==> src/rtl/cmd_decode_ctrl_if.sv <==
// Command, lookup, sensor-configuration and response signals of cmd_decode_ctrl.
// master: command parser / LUT / response consumer side; slave: the decoder.
interface cmd_decode_ctrl_if #(
    parameter int unsigned DATA_W = 16,
    parameter int unsigned NUM_CH = 4
);
    logic [15:0]              op_code_bus;
    logic [DATA_W-1:0]        user_data_bus;
    logic                     cmd_valid;
    logic                     cmd_ready;
    logic                     lut_req;
    logic [7:0]               lut_addr;
    logic                     lut_ack;
    logic [DATA_W-1:0]        lut_data;
    logic [NUM_CH*DATA_W-1:0] sens_cfg;
    logic [NUM_CH-1:0]        sens_start;
    logic                     rsp_valid;
    logic                     rsp_ready;
    logic [DATA_W-1:0]        rsp_data;
    logic [1:0]               rsp_status;
    logic                     busy;

    modport master (
        output op_code_bus, user_data_bus, cmd_valid, lut_ack, lut_data, rsp_ready,
        input  cmd_ready, lut_req, lut_addr, sens_cfg, sens_start,
               rsp_valid, rsp_data, rsp_status, busy
    );

    modport slave (
        input  op_code_bus, user_data_bus, cmd_valid, lut_ack, lut_data, rsp_ready,
        output cmd_ready, lut_req, lut_addr, sens_cfg, sens_start,
               rsp_valid, rsp_data, rsp_status, busy
    );
endinterface

==> src/rtl/cmd_decode_ctrl.sv <==
// Command decoder and sensor-configuration controller: buffers opcode/data words
// in a FIFO, executes them against per-channel configuration registers (with an
// optional LUT fetch) and returns one status/response per command.
module cmd_decode_ctrl #(
    parameter int unsigned       DATA_W      = 16,
    parameter int unsigned       NUM_CH      = 4,
    parameter int unsigned       DEPTH       = 4,
    parameter int unsigned       TIMEOUT     = 255,
    parameter logic [DATA_W-1:0] DEFAULT_CFG = '0
) (
    input  logic             clock,
    input  logic             reset_n,   // active-high asynchronous reset
    cmd_decode_ctrl_if.slave bus
);
    localparam int unsigned PTR_W  = (DEPTH > 1) ? $clog2(DEPTH) : 1;
    localparam int unsigned CNT_W  = PTR_W + 1;
    localparam int unsigned WAIT_W = 9;

    localparam logic [3:0] OP_LOOKUP  = 4'h1;
    localparam logic [3:0] OP_CONFIG  = 4'h2;
    localparam logic [3:0] OP_DEFAULT = 4'h3;
    localparam logic [3:0] OP_READ    = 4'h4;

    localparam logic [1:0] ST_OK      = 2'b00;
    localparam logic [1:0] ST_BAD_OP  = 2'b01;
    localparam logic [1:0] ST_BAD_CH  = 2'b10;
    localparam logic [1:0] ST_TIMEOUT = 2'b11;

    typedef struct packed {
        logic [15:0]       op;
        logic [DATA_W-1:0] data;
    } cmd_t;

    typedef enum logic [1:0] {IDLE, EXEC, LOOKUP, RESP} state_t;

    // FIFO storage and bookkeeping
    cmd_t             mem [DEPTH];
    logic [PTR_W-1:0] wr_ptr_q, rd_ptr_q;
    logic [CNT_W-1:0] count_q, count_d;
    logic             nempty_q;
    logic             cmd_ready_q;
    logic             push, pop;

    // Controller state and registered outputs
    state_t             state_q, state_d;
    cmd_t               cmd_q, cmd_d;
    logic [DATA_W-1:0]  cfg_q [NUM_CH];
    logic [DATA_W-1:0]  cfg_d [NUM_CH];
    logic [NUM_CH-1:0]  start_q, start_d;
    logic               rsp_valid_q, rsp_valid_d;
    logic [DATA_W-1:0]  rsp_data_q, rsp_data_d;
    logic [1:0]         rsp_status_q, rsp_status_d;
    logic               lut_req_q, lut_req_d;
    logic [7:0]         lut_addr_q, lut_addr_d;
    logic [WAIT_W-1:0]  wait_q, wait_d;
    logic               busy_q, busy_d;

    logic [3:0]         cmd_opc, cmd_ch;
    logic               ch_ok;
    logic [DATA_W-1:0]  cfg_sel;

    assign push    = bus.cmd_valid && cmd_ready_q;
    assign pop     = (state_q == IDLE) && nempty_q;
    assign cmd_opc = cmd_q.op[15:12];
    assign cmd_ch  = cmd_q.op[11:8];
    assign ch_ok   = (cmd_ch < 4'(NUM_CH));

    // FIFO occupancy after this cycle's push/pop
    always_comb begin
        count_d = count_q;
        case ({push, pop})
            2'b10:   count_d = count_q + CNT_W'(1);
            2'b01:   count_d = count_q - CNT_W'(1);
            default: count_d = count_q;
        endcase
    end

    // FIFO data array (no reset needed on storage)
    always_ff @(posedge clock) begin
        if (push) begin
            mem[wr_ptr_q] <= '{op: bus.op_code_bus, data: bus.user_data_bus};
        end
    end

    // FIFO pointers, count and registered flags; non-empty flag lags count by a cycle
    always_ff @(posedge clock or posedge reset_n) begin
        if (reset_n) begin
            wr_ptr_q    <= '0;
            rd_ptr_q    <= '0;
            count_q     <= '0;
            nempty_q    <= 1'b0;
            cmd_ready_q <= 1'b0;
        end else begin
            if (push) wr_ptr_q <= wr_ptr_q + PTR_W'(1);
            if (pop)  rd_ptr_q <= rd_ptr_q + PTR_W'(1);
            count_q     <= count_d;
            nempty_q    <= (count_q != '0);
            cmd_ready_q <= (count_d < CNT_W'(DEPTH));
        end
    end

    // Next state and next values of all registered outputs
    always_comb begin
        state_d      = state_q;
        cmd_d        = cmd_q;
        cfg_d        = cfg_q;
        start_d      = '0;
        rsp_valid_d  = rsp_valid_q;
        rsp_data_d   = rsp_data_q;
        rsp_status_d = rsp_status_q;
        lut_req_d    = lut_req_q;
        lut_addr_d   = lut_addr_q;
        wait_d       = wait_q;
        cfg_sel      = '0;
        for (int c = 0; c < NUM_CH; c++) begin
            if (cmd_ch == 4'(c)) cfg_sel = cfg_q[c];
        end

        case (state_q)
            IDLE: begin
                if (nempty_q) begin
                    cmd_d   = mem[rd_ptr_q];
                    state_d = EXEC;
                end
            end
            EXEC: begin
                state_d      = RESP;
                rsp_valid_d  = 1'b1;
                rsp_status_d = ST_OK;
                rsp_data_d   = '0;
                case (cmd_opc)
                    OP_LOOKUP: begin
                        if (ch_ok) begin
                            state_d     = LOOKUP;
                            rsp_valid_d = 1'b0;
                            lut_req_d   = 1'b1;
                            lut_addr_d  = cmd_q.op[7:0];
                            wait_d      = '0;
                        end else begin
                            rsp_status_d = ST_BAD_CH;
                        end
                    end
                    OP_CONFIG: begin
                        if (ch_ok) begin
                            for (int c = 0; c < NUM_CH; c++) begin
                                if (cmd_ch == 4'(c)) begin
                                    cfg_d[c]   = cmd_q.data;
                                    start_d[c] = 1'b1;
                                end
                            end
                            rsp_data_d = cmd_q.data;
                        end else begin
                            rsp_status_d = ST_BAD_CH;
                        end
                    end
                    OP_DEFAULT: begin
                        rsp_data_d = DEFAULT_CFG;
                        if (ch_ok) begin
                            for (int c = 0; c < NUM_CH; c++) begin
                                if (cmd_ch == 4'(c)) begin
                                    cfg_d[c]   = DEFAULT_CFG;
                                    start_d[c] = 1'b1;
                                end
                            end
                        end else if (cmd_ch == 4'hF) begin
                            for (int c = 0; c < NUM_CH; c++) begin
                                cfg_d[c] = DEFAULT_CFG;
                            end
                            start_d = '1;
                        end else begin
                            rsp_status_d = ST_BAD_CH;
                        end
                    end
                    OP_READ: begin
                        if (ch_ok) begin
                            rsp_data_d = cfg_sel;
                        end else begin
                            rsp_status_d = ST_BAD_CH;
                        end
                    end
                    default: rsp_status_d = ST_BAD_OP;
                endcase
            end
            LOOKUP: begin
                // ack takes priority over a timeout in the same cycle
                if (bus.lut_ack) begin
                    for (int c = 0; c < NUM_CH; c++) begin
                        if (cmd_ch == 4'(c)) begin
                            cfg_d[c]   = bus.lut_data;
                            start_d[c] = 1'b1;
                        end
                    end
                    state_d      = RESP;
                    lut_req_d    = 1'b0;
                    rsp_valid_d  = 1'b1;
                    rsp_data_d   = bus.lut_data;
                    rsp_status_d = ST_OK;
                end else if (wait_q == WAIT_W'(TIMEOUT)) begin
                    state_d      = RESP;
                    lut_req_d    = 1'b0;
                    rsp_valid_d  = 1'b1;
                    rsp_data_d   = '0;
                    rsp_status_d = ST_TIMEOUT;
                end else begin
                    wait_d = wait_q + WAIT_W'(1);
                end
            end
            RESP: begin
                if (bus.rsp_ready) begin
                    rsp_valid_d = 1'b0;
                    state_d     = IDLE;
                end
            end
            default: state_d = IDLE;
        endcase

        busy_d = (state_d != IDLE) || (count_d != '0);
    end

    // State and output registers
    always_ff @(posedge clock or posedge reset_n) begin
        if (reset_n) begin
            state_q      <= IDLE;
            cmd_q        <= '0;
            for (int c = 0; c < NUM_CH; c++) begin
                cfg_q[c] <= DEFAULT_CFG;
            end
            start_q      <= '0;
            rsp_valid_q  <= 1'b0;
            rsp_data_q   <= '0;
            rsp_status_q <= ST_OK;
            lut_req_q    <= 1'b0;
            lut_addr_q   <= '0;
            wait_q       <= '0;
            busy_q       <= 1'b0;
        end else begin
            state_q      <= state_d;
            cmd_q        <= cmd_d;
            cfg_q        <= cfg_d;
            start_q      <= start_d;
            rsp_valid_q  <= rsp_valid_d;
            rsp_data_q   <= rsp_data_d;
            rsp_status_q <= rsp_status_d;
            lut_req_q    <= lut_req_d;
            lut_addr_q   <= lut_addr_d;
            wait_q       <= wait_d;
            busy_q       <= busy_d;
        end
    end

    assign bus.cmd_ready  = cmd_ready_q;
    assign bus.lut_req    = lut_req_q;
    assign bus.lut_addr   = lut_addr_q;
    assign bus.sens_start = start_q;
    assign bus.rsp_valid  = rsp_valid_q;
    assign bus.rsp_data   = rsp_data_q;
    assign bus.rsp_status = rsp_status_q;
    assign bus.busy       = busy_q;

    for (genvar c = 0; c < NUM_CH; c++) begin : g_cfg
        assign bus.sens_cfg[c*DATA_W +: DATA_W] = cfg_q[c];
    end
endmodule

==> src/flat_wrapper.sv <==
// flat-port wrapper written by rule: the top's interface ports become plain ports
module cmd_decode_ctrl_flat 
#(
    parameter int unsigned       DATA_W      = 16,
    parameter int unsigned       NUM_CH      = 4,
    parameter int unsigned       DEPTH       = 4,
    parameter int unsigned       TIMEOUT     = 255,
    parameter logic [DATA_W-1:0] DEFAULT_CFG = '0
)
  (clock, reset_n, bus_op_code_bus, bus_user_data_bus, bus_cmd_valid, bus_lut_ack, bus_lut_data, bus_rsp_ready, bus_cmd_ready, bus_lut_req, bus_lut_addr, bus_sens_cfg, bus_sens_start, bus_rsp_valid, bus_rsp_data, bus_rsp_status, bus_busy);
  cmd_decode_ctrl_if #(.DATA_W(DATA_W), .NUM_CH(NUM_CH)) bus_i ();
  input  logic clock;
  input  logic reset_n;
  input wire logic [$bits(bus_i.op_code_bus)-1:0] bus_op_code_bus;
  input wire logic [$bits(bus_i.user_data_bus)-1:0] bus_user_data_bus;
  input wire logic [$bits(bus_i.cmd_valid)-1:0] bus_cmd_valid;
  input wire logic [$bits(bus_i.lut_ack)-1:0] bus_lut_ack;
  input wire logic [$bits(bus_i.lut_data)-1:0] bus_lut_data;
  input wire logic [$bits(bus_i.rsp_ready)-1:0] bus_rsp_ready;
  output wire logic [$bits(bus_i.cmd_ready)-1:0] bus_cmd_ready;
  output wire logic [$bits(bus_i.lut_req)-1:0] bus_lut_req;
  output wire logic [$bits(bus_i.lut_addr)-1:0] bus_lut_addr;
  output wire logic [$bits(bus_i.sens_cfg)-1:0] bus_sens_cfg;
  output wire logic [$bits(bus_i.sens_start)-1:0] bus_sens_start;
  output wire logic [$bits(bus_i.rsp_valid)-1:0] bus_rsp_valid;
  output wire logic [$bits(bus_i.rsp_data)-1:0] bus_rsp_data;
  output wire logic [$bits(bus_i.rsp_status)-1:0] bus_rsp_status;
  output wire logic [$bits(bus_i.busy)-1:0] bus_busy;
  assign bus_i.op_code_bus = bus_op_code_bus;
  assign bus_i.user_data_bus = bus_user_data_bus;
  assign bus_i.cmd_valid = bus_cmd_valid;
  assign bus_i.lut_ack = bus_lut_ack;
  assign bus_i.lut_data = bus_lut_data;
  assign bus_i.rsp_ready = bus_rsp_ready;
  assign bus_cmd_ready = bus_i.cmd_ready;
  assign bus_lut_req = bus_i.lut_req;
  assign bus_lut_addr = bus_i.lut_addr;
  assign bus_sens_cfg = bus_i.sens_cfg;
  assign bus_sens_start = bus_i.sens_start;
  assign bus_rsp_valid = bus_i.rsp_valid;
  assign bus_rsp_data = bus_i.rsp_data;
  assign bus_rsp_status = bus_i.rsp_status;
  assign bus_busy = bus_i.busy;
  cmd_decode_ctrl #(.DATA_W(DATA_W), .NUM_CH(NUM_CH), .DEPTH(DEPTH), .TIMEOUT(TIMEOUT), .DEFAULT_CFG(DEFAULT_CFG)) u_core (.clock(clock), .reset_n(reset_n), .bus(bus_i));
endmodule
==> config.mk <==
export PLATFORM = ihp-sg13g2
export DESIGN_NAME = cmd_decode_ctrl_flat
export DESIGN_NICKNAME = d
export VERILOG_FILES = /design/src/rtl/cmd_decode_ctrl_if.sv /design/src/rtl/cmd_decode_ctrl.sv /design/src/flat_wrapper.sv
export SDC_FILE = /design/constraint.sdc
export NUM_CORES = 1
export LEC_CHECK = 0
export ABC_AREA = 0
export BUFFER_PORTS_ARGS = -buffer_cell sg13g2_buf_2
export CAP_MARGIN = 20
export CORE_MARGIN = 20
export CORE_UTILIZATION = 45
export DETAILED_ROUTE_END_ITERATION = 10
export PLACE_DENSITY_LB_ADDON = 0.1
export SETUP_SLACK_MARGIN = 0.5
export SLEW_MARGIN = 20
export SYNTH_ARGS = -nofsm -noshare
export SYNTH_HDL_FRONTEND = slang
export SYNTH_SLANG_ARGS = --single-unit
==> constraint.sdc <==
create_clock -name clock -period 5.1 [get_ports clock]
set_input_delay 1.02 -clock clock [delete_from_list [all_inputs] [get_ports clock]]
set_output_delay 1.02 -clock clock [all_outputs]
set_load 0.01 [all_outputs]
==> results list, run 1 <==
- The mapped netlist covers 23500 um^2.
* Share of synthesized cell area in and, or, nand and nor gates: about 7.7%
* Cell chosen for the clock root: sg13g2_buf_8
- The core region is between 50000 and 60000 um^2.
- In the global route stage, overall resource usage came out at ~7.9%.
- Worst setup skew after layout: between 9 and 10 ps
* Floorplan die height: approximately 270 um
- For this design, the CTS-stage hold fixing added 0 buffers.
* Area used by multi-input combinational logic: 8730 um^2
- Hold is met by approximately 300 ps.
* Library cell appearing most often on the critical path: sg13g2_buf_1
- Clk Latency, worst-skew pair: between 300 and 400 ps
* Hold crit path type: flop to flop
- Maximum fanout encountered on the critical timing path: 8
- In the synthesized netlist, the number of instances is 1014.
- Cells fill between 50% and 60% of the core in the end.
- Arrival time at the worst endpoint: ~2600 ps
- Combined flip-flop and latch cell area: around 14000 um^2
- In this run the static leakage power is 1650 nW.
* Count of boundary I/O pins: approximately 150
* Final-report max-slew violation count: 0
* Post CTS Setup Buffer Count: 0
- Total number of H-tree levels: 3
- The first global-routing pass estimated about 66000 um of wire.
- Metal2 usage: 18.0%
* Count of state elements after synthesis: about 280
* Main combinational cell family by area after synthesis: multiplexers
* Clock slew at reported path FFs: 30 ps
- After synthesis, the netlist uses 38 different library cells.
- Tot Pwr: roughly 9 mW
* Overflow left after global routing: 0
* Post-cts repair resize count: 0
- In the routed design, unresolved DRC markers number 0.
- Violation count after the first detailed-routing iteration: ~320
- After routing the design area is 27600 um^2.
- The layer flagged by global routing as most heavily used is Metal2.
* Metal4 Use GR: 0%
- Placement Rows: 59
- The via count of the first global-routing pass was about 9200.
- Inserted Clock Buffers: 44
* Critical path endpoint category: flop
- Antenna-violating nets left: 0
* Pre-CTS setup slack: between 2000 and 2500 ps
- Worst slew margin: 80.8%
- TritonCTS built the clock tree.
- At the end of routability-driven placement, the weighted congestion stood at approximately 0.52.
* Synth warn: 1
* Proportion of synthesized chip area in sequential cells: ~58%
- Placed wire-length estimate: 34500 um
* Unrepaired setup endpoints after global routing: no
- In this run the register-to-register setup slack is 2980 ps.
- Max-Cap Viols: 0
- Dividing the final minimum period by the clock period gives about 47%.
- The repair_antennas step left the layout with diodes totalling 0.
* Die width: 268 um
- The worst-case IR drop observed on VDD is ~0.0032 V.
- For this run, the top clock speed supported by timing is 419 MHz.
* Post-DR wirelength/cell: 32.3 um
- Summed over all layers, the routed wires come to 43900 um.
- Final Worst Setup Slack: 2710 ps
- Worst path max stage delay: 280 ps
- Summing the areas of all compound-gate instances in the mapped netlist gives under 10% of the synthesized area.
* Via total after detailed routing: between 8000 and 9000
- STA classifies the critical path startpoint as an input port.
* Slowest cell on the critical path: sg13g2_buf_1
* Layout overhead on the synthesized area: 17.5%
* Time the final worst path needs with I/O delays and setup: between 2000 and 2500 ps
- Initial standard-cell utilization of the core: between 40% and 50%
- For the worst setup path, the data required time is 5280 ps.
* Number of max-fanout violations in the final report: 0
* Layout filler cell count: ~2700
- The tree built by TritonCTS fans out to between 200 and 300 sinks.
- Port buffering added 150 buffers.
- The number of endpoints with negative hold slack in the final report came to 0.
- The placed instances occupy a cell area of roughly 26000 um^2.
- Total number of tap cells: 0
* Pin count of the biggest net entering global routing: 9
- Die area: ~72000 um^2
- Setup violations remaining at the end of the flow were counted as 0.
* Total Neg Setup Slack: 0 ps
* Fraction of Metal3 tracks used by global routing: between 10% and 20%
- In the final layout, the share of cells above drive strength 1 is between 10% and 20%.
* Synth Flop Type: sg13g2_dfrbpq_1
- Fin cells: approximately 1400
* Total power per unit cell area: about 320 nW/um^2
- The initial antenna violation count was 0.
- The first TritonRoute pass finished after 4 iterations.
- After Yosys synthesis, XOR and XNOR cells account for 0.618% of the synthesized area.
- Cell-by-cell listing of the critical path: buf_2 -> nand2_1 -> nor3_2 -> buf_1 -> buf_1 -> buf_1 -> mux2_1
- Outcome: complete, no violations
* Kind of critical path: input port to flop
- At the pin with the least slew margin, the transition time is ~480 ps.
* Number of placed cells counting well taps: 1310
- Counting along the longest clock path gives a buffer depth of 3.
- The final layout contains roughly 1400 nets.
* Via/cell ratio: around 6.2
- Syn Area/Cell: between 20 and 25 um^2
* Post-synthesis mux area share: between 20% and 30%
[sequential cells by signal, summed over array words and instances, names as in the netlist, 2 cells and up]
name	flops
u_core.cmd_q	24
u_core.cmd_opc	4
u_core.bus.sens_start	4
u_core.bus.lut_addr	8
u_core.cmd_ch	4
u_core.mem	128
u_core.wr_ptr_q	2
u_core.state_q	2
u_core.bus.sens_cfg	64
u_core.bus.rsp_status	2
u_core.count_q	3
u_core.bus.rsp_data	16
u_core.wait_q	9
u_core.rd_ptr_q	2
[cell type report]
cell class              instances  area share (%)
flip-flops and latches        277            49.2
clock buffers                  50            7.43
multi-input cells             615            31.6
repair buffers                258            7.77
tie cells                     128            3.37
inverters                      32           0.631
[synth_stat cells (21+ instances only)]
library cell | count | area (um^2)
sg13g2_a21oi_1 | 53 | 481
sg13g2_a22oi_1 | 21 | 228
sg13g2_and2_1 | 25 | 227
sg13g2_buf_1 | 30 | 218
sg13g2_buf_2 | 35 | 318
sg13g2_dfrbpq_1 | 277 | 13600
sg13g2_inv_1 | 32 | 174
sg13g2_mux2_1 | 221 | 4010
sg13g2_mux4_1 | 32 | 1220
sg13g2_nand2_1 | 43 | 312
sg13g2_nand3_1 | 41 | 372
sg13g2_nand4_1 | 26 | 283
sg13g2_nor2_1 | 27 | 196
sg13g2_o21ai_1 | 58 | 526
[power by group]
group | total, mW | internal [mW] | switching [mW]
Clock | 1.92 | 1.28 | 0.640
Combinational | 2.25 | 1.23 | 1.02
Sequential | 4.72 | 4.27 | 0.441
[final timing paths]
path / endpoint / startpoint / depth (start not counted)
min reg2reg: u_core.nempty_q / u_core.count_q[2] / 1
max: u_core.mem[2][4] / bus_cmd_valid / 7
min in group asynchronous: u_core.wait_q[7] / reset_n / 2
min: u_core.nempty_q / u_core.count_q[2] / 1
max in group asynchronous: u_core.bus.rsp_data[1] / reset_n / 7
max reg2reg: u_core.bus.sens_cfg[38] / u_core.cmd_ch[2] / 10
[kinds of logic (layout without fill, tap and decap cells)]
kind of cell | Yosys count | in the layout
simple gates | 197 | 197
flops | 277 | 277
other cells | 1 | 128
xor+xnor | 10 | 10
mux | 254 | 254
buf+inv | 121 | 340
compound gates | 154 | 154
[worst max-delay path, delay by kind of cell]
family	cells	cell delay, ps
multiplexers	1	220
AND/OR/NAND/NOR	2	460
buffers and inverters	4	880
[routing by layer]
layer | vias up | routed length, um
Metal5 | - | 0
Metal4 | 0 | 868
Metal3 | 114 | 21700
Metal2 | 3835 | 21400
Metal1 | 4438 | -
[cell usage in the layout, fill, tap and decap left out, drive strengths merged]
cell      n
inv      32
a221oi    1
nand2    43
xnor2     7
or2       1
nand4    26
nand3b    1
or3       1
and3      4
a21o     19
nand3    41
nor3      5
a22oi    21
dfrbpq  277
nor2     30
buf     308
xor2      3
nand2b    8
and4      4
tiehi   128
mux4     32
nor2b     4
o21ai    58
nor4      4
a21oi    55
mux2    222
and2     25
(Power assumes the default switching activity.)
==> run 2, diff against run 1 <==
clock period = 2.05 ns   (was 5.1 ns; I/O delays follow)
==> run 2 against run 1 <==
Sequential cell count did not move. Core utilization rose by 0.57 points. Sequential share of layout area fell by 0.51 points. Highest routed layer unchanged. Critical path type is now flop to flop. Setup slack got worse by 2100 ps. First-iteration DRC count rose by 22%. Combinational power rose to 2.5 times the previous value. Register-to-register slack got worse by 2400 ps.
==> results list, run 2 (same netlist as run 1, synthesis figures left out) <==
- Layout filler cell count: 2666 (+0.45%)
- The worst vdd rail ir drop was 0.00898 V (+180%).
- The final setup violation count is 0 (unchanged).
- The starting utilization of the core area came to 46.2% (unchanged).
- IO buf count: 150 (unchanged)
- The clock period could shrink to between 1000 and 1500 ps.
* Critical path endpoint category: flop
* Wire length after detailed routing: 44700 um (+1.7%)
* Worst Hold Depth: 1 (unchanged)
- The die width came to 268 um (unchanged).
- Violation count after the first detailed-routing iteration: 394 (+22%)
- Count of antenna diodes in the layout: 0 (unchanged)
* Final-report max-slew violation count: 0 (unchanged)
- Data required time of the critical path: 2230 ps (-3050 ps)
- STA classifies the critical path startpoint as a flop.
- Highest-count cells in the layout ignoring fill and taps: 276 x sg13g2_dfrbpq_1, 221 x sg13g2_mux2_1, 169 x sg13g2_buf_2
* Via count of the first global-routing pass: 9181 (+0.13%)
- In this design, the critical path's most frequently occurring cell is sg13g2_and3_1.
- The share of cells above drive strength 1 was 17.7% (+2.1 points).
- The first-pass GRT wire length was 67400 um (+1.8%).
* Cell-by-cell listing of the critical path: nor2b_2 -> and3_1 -> and3_1 -> a21o_1 -> buf_2 -> mux2_1
- Number of max-fanout violations in the final report: 0 (unchanged)
* Placement Rows: 59 (unchanged)
- Max-Cap Viols: 0 (unchanged)
- Clk sinks: 277 (unchanged)
- The library cell used most frequently in the layout, excluding fill and tap cells, is sg13g2_dfrbpq_1.
- The number of nets at the end of the flow is 1432 (+1.6%).
* Tot GR Track Use: 8.04% (+0.13 points)
- After detailed routing, no signal wire sits above Metal4.
- Total Neg Setup Slack: 0 ps (unchanged)
- The register with the most flip-flops in the final layout is u_core.mem.
- Count of final hold-check violations: 0 (unchanged)
- The flow ran to the end, and the final reports show no timing, DRC or antenna violations.
- Post-route cell area: 27900 um^2 (+1.1%)
* Inserted Clock Buffers: 44 (unchanged)
- Worst slew margin: 83.6% (+2.8 points)
* Via total after detailed routing: 8507 (+1.4%)
- Metal2 WL: 21800 um (+2.1%)
- The post-detailed-route via-to-cell ratio came to 6.15 (-0.26%).
* Die area: 72100 um^2 (unchanged)
* TritonCTS clock tree: built
* Hold-fix buffers, CTS: 0 (unchanged)
- For this design, the slowest cell found on the critical path is sg13g2_dfrbpq_1.
* Last weighted congestion value of the routability-driven placer: 0.524 (+0.92%)
* Leakage power of the design: 1630 nW (-1.2%)
- The latest clock arrival within the worst-skew pair is 300 ps (about the same).
* Number of buffers on the longest clock path: 3 (unchanged)
* Post-DP Area: 25700 um^2 (+0.48%)
* Drt pass-1 iters: 5 (+1)
- Floorplan die height: 268 um (unchanged)
* Cell chosen for the clock root: sg13g2_buf_8
- The average detailed-routed wire length per instance is 32.3 um (about the same).
* Number of placed cells counting well taps: 1320 (+0.76%)
* Pin slew with the least headroom to its limit: 412 ps (-69.1 ps)
* Clock slew at reported path FFs: 30 ps (about the same)
- Worst path max stage delay: 260 ps (-20 ps)
- The area inside the core boundary was 50800 um^2 (unchanged).
- Hold crit path type: flop to flop
- The largest clock skew in the final design came to 8.17 ps (-1.36 ps).
- The detailed-routed wire length on Metal4 came to 770 um (-11%).
* Antenna-violating nets left: 0 (unchanged)
- The tap cell count was 0 (unchanged).
- The worst path uses a little under three quarters of the clock period.
- Layout overhead on the synthesized area: 18.7%
* Post-route DRC: 0 (unchanged)
- Setup repair after global routing could not meet its margin everywhere.
- Kind of critical path: flop to flop
* Fin cells: 1383 (+1.7%)
- The initial antenna violation count came to 0 (unchanged).
- Total number of H-tree levels: 3 (unchanged)
- Placed wire-length estimate: 34800 um (+1.0%)
- The critical path arrival came to 1640 ps (-930 ps).
- Overflow left after global routing: 0 (unchanged)
- Fmax achieved: between 600 and 700 MHz
* Count of boundary I/O pins: 151 (unchanged)
* Worst r2r path cells: 6 (-4)
- Pin count of the biggest net entering global routing: 9 (unchanged)
* Maximum fanout encountered on the critical timing path: 8 (unchanged)
- Total power per unit cell area: 798 nW/um^2 (+150%)
- The flip-flop count of the largest register, all copies and words added was 128 (unchanged).
- Metal3 wire length: 22100 um (+1.7%)
[run 2: cell count changes in the layout (fill, tap and decap cells not counted), sizes merged]
| cell | previous run | this run |
|---|---|---|
| buf | 308 | 331 |
[run 2: what timing repair did]
action                                  4_1_cts  5_1_grt
setup buffers                                 4        9
pin swaps                                     1        1
endpoints found under the setup margin       60       51
gates resized for setup                       2        9
[run 2: layout make-up]
type                    count  area, um^2  area share (%)
clock buffers              50        2050            7.35
inverters                  32         180           0.644
multi-input cells         615        8740            31.3
flip-flops and latches    277       13600            48.7
tie cells                 128         929            3.33
repair buffers            281        2410            8.66
[run 2: per-layer routing]
metal	global-route usage, %	vias up
Metal4	0.0476	0
Metal2	18.2	3878
Metal3	14.3	134
Metal1	-	4495
Metal5	0	-
[run 2: stage by stage]
stage                     worst slack, ps  total power [mW]  hold slack, ps  util (%)
final                                 589              22.2             298      54.8
after global routing                  452              23.2             284      54.8
after CTS                             512              22.3             293      54.7
after detailed placement              356              17.5             295      50.5
after global placement                445              17.5             295      50.5
after floorplan                       782              15.7             273         -
[run 2: final timing paths]
| check | start | to | slack, ps |
|---|---|---|---|
| min in group asynchronous | reset_n | u_core.bus.rsp_data[1] | 510 |
| max in group asynchronous | reset_n | u_core.bus.lut_addr[1] | 1110 |
| worst min-delay path | u_core.count_q[2] | u_core.nempty_q | 300 |
| worst max register to register | u_core.state_q[0] | u_core.bus.sens_cfg[22] | 590 |
| worst max-delay path | u_core.state_q[0] | u_core.bus.sens_cfg[22] | 590 |
| worst min register to register | u_core.count_q[2] | u_core.nempty_q | 300 |
[run 2: worst max-delay path, delay by kind of cell, from the launching register on]
| family | cells | cell delay, ps |
|---|---|---|
| simple gates | 3 | 510 |
| flops | 1 | 260 |
| buf+inv | 1 | 200 |
| compound gates | 1 | 190 |
| mux | 1 | 180 |
[run 2: report_power, final]
part           internal, mW  switching (mW)  total [mW]
Sequential             10.6            1.15        11.8
Clock                  3.18            1.60        4.78
Combinational          3.14            2.54        5.67
Total                  17.0            5.28        22.2
==> run 3, diff against run 2 <==
clock period = 1.3 ns   (was 2.05 ns; I/O delays follow)
==> run 3 against run 2 <==
Global-route usage grew 0.69 points. Non-clock buffer count rose by 202. Highest routed layer is now Metal5. Hold slack worse by 130 ps. Largest cell class unchanged. Largest power group unchanged. Sequential share of layout area is 7.2 points lower. Die area is the same.
==> results list, run 3 (same netlist as run 1, synthesis figures left out) <==
* Outcome: complete, no violations
- Count of final hold-check violations: 0 (unchanged)
- The level count of the clock H-tree is 3 (unchanged).
- The peak per-stage delay on the critical path is 200 ps (-60 ps).
* Fmax achieved: 831 MHz (+21%)
* Fraction of layout cells with a size suffix above 1: 34.3% (+17 points)
- The worst setup path is of the flop to flop kind.
- Unrepaired setup endpoints after global routing: yes
- Worst R2R Setup Slack: 100 ps (-490 ps)
* Via count of the first global-routing pass: 10075 (+9.7%)
* Number of buffers on the longest clock path: 3 (unchanged)
- Grouping stages by cell kind, the critical path spends the most delay in compound AO/OA/AOI/OAI gates.
* IO buf count: 150 (unchanged)
* Number of flip-flops in the largest register: 128 (unchanged)
* Count of boundary I/O pins: 151 (unchanged)
- The max-fanout violation count is 0 (unchanged).
- The worst setup path is launched from a flop.
* Die width: 268 um (unchanged)
- CP Buf/Inv Count: 3 (+2)
* Fin cells: 1585 (+15%)
* Violation count after the first detailed-routing iteration: 430 (+9.1%)
- The clock sink total is 277 (unchanged).
- Number of nets in the layout: 1634 (+14%)
* Final-report max-slew violation count: 0 (unchanged)
- The area inside the core boundary was 50800 um^2 (unchanged).
- Critical register-to-register path endpoint: u_core.bus.sens_cfg[46]
* Post-route DRC: 0 (unchanged)
* Clk Latency, worst-skew pair: 310 ps (about the same)
* Worst hold path startpoint: bus_lut_data[3]
* Cell-by-cell listing of the critical path: buf_1 -> nor3_2 -> a22oi_1 -> o21ai_1 -> buf_2 -> buf_8 -> nor2_2 -> a21oi_2
* Min Hold Slack: 170 ps (-128 ps)
* Tot GR Track Use: 8.73% (+0.69 points)
- Endpoint, Worst Hold: u_core.bus.rsp_data[3]
- The static power due to leakage was 1450 nW (-11%).
- The routed wire length is 49200 um (+10%).
* TritonCTS clock tree: built
- Placement Rows: 59 (unchanged)
- The measured slew at the worst slew-check pin is 245 ps (-167 ps).
- The highest fanout seen on the critical path was 6 (-2).
* Total number of tap cells: 0 (unchanged)
- The power per cell area was 1200 nW/um^2 (+51%).
- Pre-CTS setup slack: -9.64 ps (-366 ps)
* Origin of the worst setup path: u_core.cmd_ch[3]
* Data required time of the critical path: 1480 ps (-750 ps)
* Initial standard-cell utilization of the core: 46.2% (unchanged)
* Drt pass-1 iters: 5 (unchanged)
- Worst setup skew after layout: 10.0 ps (+1.84 ps)
* Number of placed cells counting well taps: 1368 (+3.6%)
- Clock slew at reported path FFs: 30 ps (about the same)
* Worst flop-to-flop path startpoint: u_core.cmd_ch[3]
- The final setup violation count was 0 (unchanged).
* Inserted Clock Buffers: 44 (unchanged)
* Hold-fix buffers, CTS: 0 (unchanged)
- Count of antenna diodes in the layout: 0 (unchanged)
- The post-detailed-placement cell area came to 26700 um^2 (+4.0%).
- The initial antenna violation count is 0 (unchanged).
* Pin count of the biggest net entering global routing: 9 (unchanged)
* Floorplan die height: 268 um (unchanged)
- The min-delay analysis places its worst path in the category input port to flop.
- In the layout the commonest cells are 221 x sg13g2_mux2_1, 179 x sg13g2_buf_1, 179 x sg13g2_dfrbpq_1.
- The post-detailed-route via-to-cell ratio came to 5.97 (-3.0%).
- STA classifies the critical path endpoint as a flop.
* Global-route wire length before repair: 73700 um (+9.4%)
* Overflow left after global routing: 0 (unchanged)
- The cell depth of the worst min-delay path is 3 (+2).
* Last weighted congestion value of the routability-driven placer: 0.509 (-2.8%)
- The final period demand of the worst path was 1200 ps (-258 ps).
- The fill cell total of the finished layout came to 2250 (-16%).
* Placed wire-length estimate: 36000 um (+3.3%)
* Post-route cell area: 33200 um^2 (+19%)
- Worst slew margin: 90.2% (+6.7 points)
- The critical path arrival came to 1380 ps (-260 ps).
* Max-Cap Viols: 0 (unchanged)
- Final Worst Setup Slack: 96.9 ps (-492 ps)
* Worst r2r path cells: 8 (+2)
- Antenna-violating nets left: 0 (unchanged)
- The library cell used most frequently in the layout, excluding fill and tap cells, is sg13g2_mux2_1.
- Cell chosen for the clock root: sg13g2_buf_8
* Layout overhead on the synthesized area: 41.3%
* Reg with most FFs: u_core.mem
* Via total after detailed routing: 9457 (+11%)
* Post-DR wirelength/cell: 31.0 um (-3.9%)
- Among all stages on the critical path, the largest delay is contributed by sg13g2_o21ai_1.
- The post-route fraction of the period consumed by the critical path is 92.5% (+21 points).
- The worst vdd rail ir drop came to 0.0118 V (+32%).
- The area enclosed by the die boundary is 72100 um^2 (unchanged).
run 3: changes by cell type in the layout (fill, tap and decap cells not counted), moves of 21 or more:
cell	delta
sg13g2_buf_2	-45
sg13g2_buf_8	+137
sg13g2_nand2_1	-21
sg13g2_a21oi_1	-22
sg13g2_buf_16	+30
sg13g2_nand2_2	+21
sg13g2_a21oi_2	+22
sg13g2_dfrbpq_1	-97
sg13g2_dfrbpq_2	+97
sg13g2_buf_1	+74
run 3: worst max path at each step:
stage,end,slack (ps),cells past startpoint
4_1_cts,u_core.bus.rsp_data[9],130,7
3_5_place_dp,u_core.bus.rsp_data[1],-10,7
3_3_place_gp,u_core.bus.sens_cfg[53],40,5
6_report,u_core.bus.sens_cfg[46],100,8
2_1_floorplan,u_core.bus.sens_cfg[16],170,9
5_1_grt,u_core.bus.rsp_data[9],20,7
run 3: cell type report:
cell class	count	area (um^2)	share of cell area, %
clock buffer	50	2050	6.18
inverter	32	196	0.591
multi-input combinational	615	9040	27.2
sequential	277	13700	41.4
tie	128	929	2.80
timing repair buffer	483	7220	21.8
run 3: per-layer routing:
| layer | track usage [%] | routed length (um) |
|---|---|---|
| Metal3 | 14.8 | 22800 |
| Metal4 | 0.190 | 1220 |
| Metal2 | 20.4 | 25200 |
| Metal5 | 0 | 51 |
run 3: per-stage QoR:
step | utilization (%) | power (mW) | TNS (ps)
floorplan | - | 25.4 | 0
global placement | 52.5 | 28.3 | 0
detailed placement | 52.5 | 28.4 | -9.64
CTS | 63.2 | 39.0 | 0
global route | 65.3 | 41.5 | 0
finish | 65.3 | 39.9 | 0
run 3: power by group:
part           total (mW)  switching, mW  internal, mW
clock                7.52           2.51          5.02
sequential           18.8           1.79          17.0
combinational        13.6           5.11          8.48
run 3: worst reg2reg max path, stage delays in order (launching register included):
cell             delay, ps
sg13g2_dfrbpq_2        190
sg13g2_buf_1            80
sg13g2_nor3_2          150
sg13g2_a22oi_1         120
sg13g2_o21ai_1         200
sg13g2_buf_2           160
sg13g2_buf_8            90
sg13g2_nor2_2           40
sg13g2_a21oi_2          50
run 3: timing repair:
item | CTS | global route
cloned | 0 | 0
gates resized for setup | 315 | 84
hold endpoints to repair | 0 | 0
pin swaps | 39 | 31
setup endpoints to repair | 371 | 371
setup buffers | 117 | 50
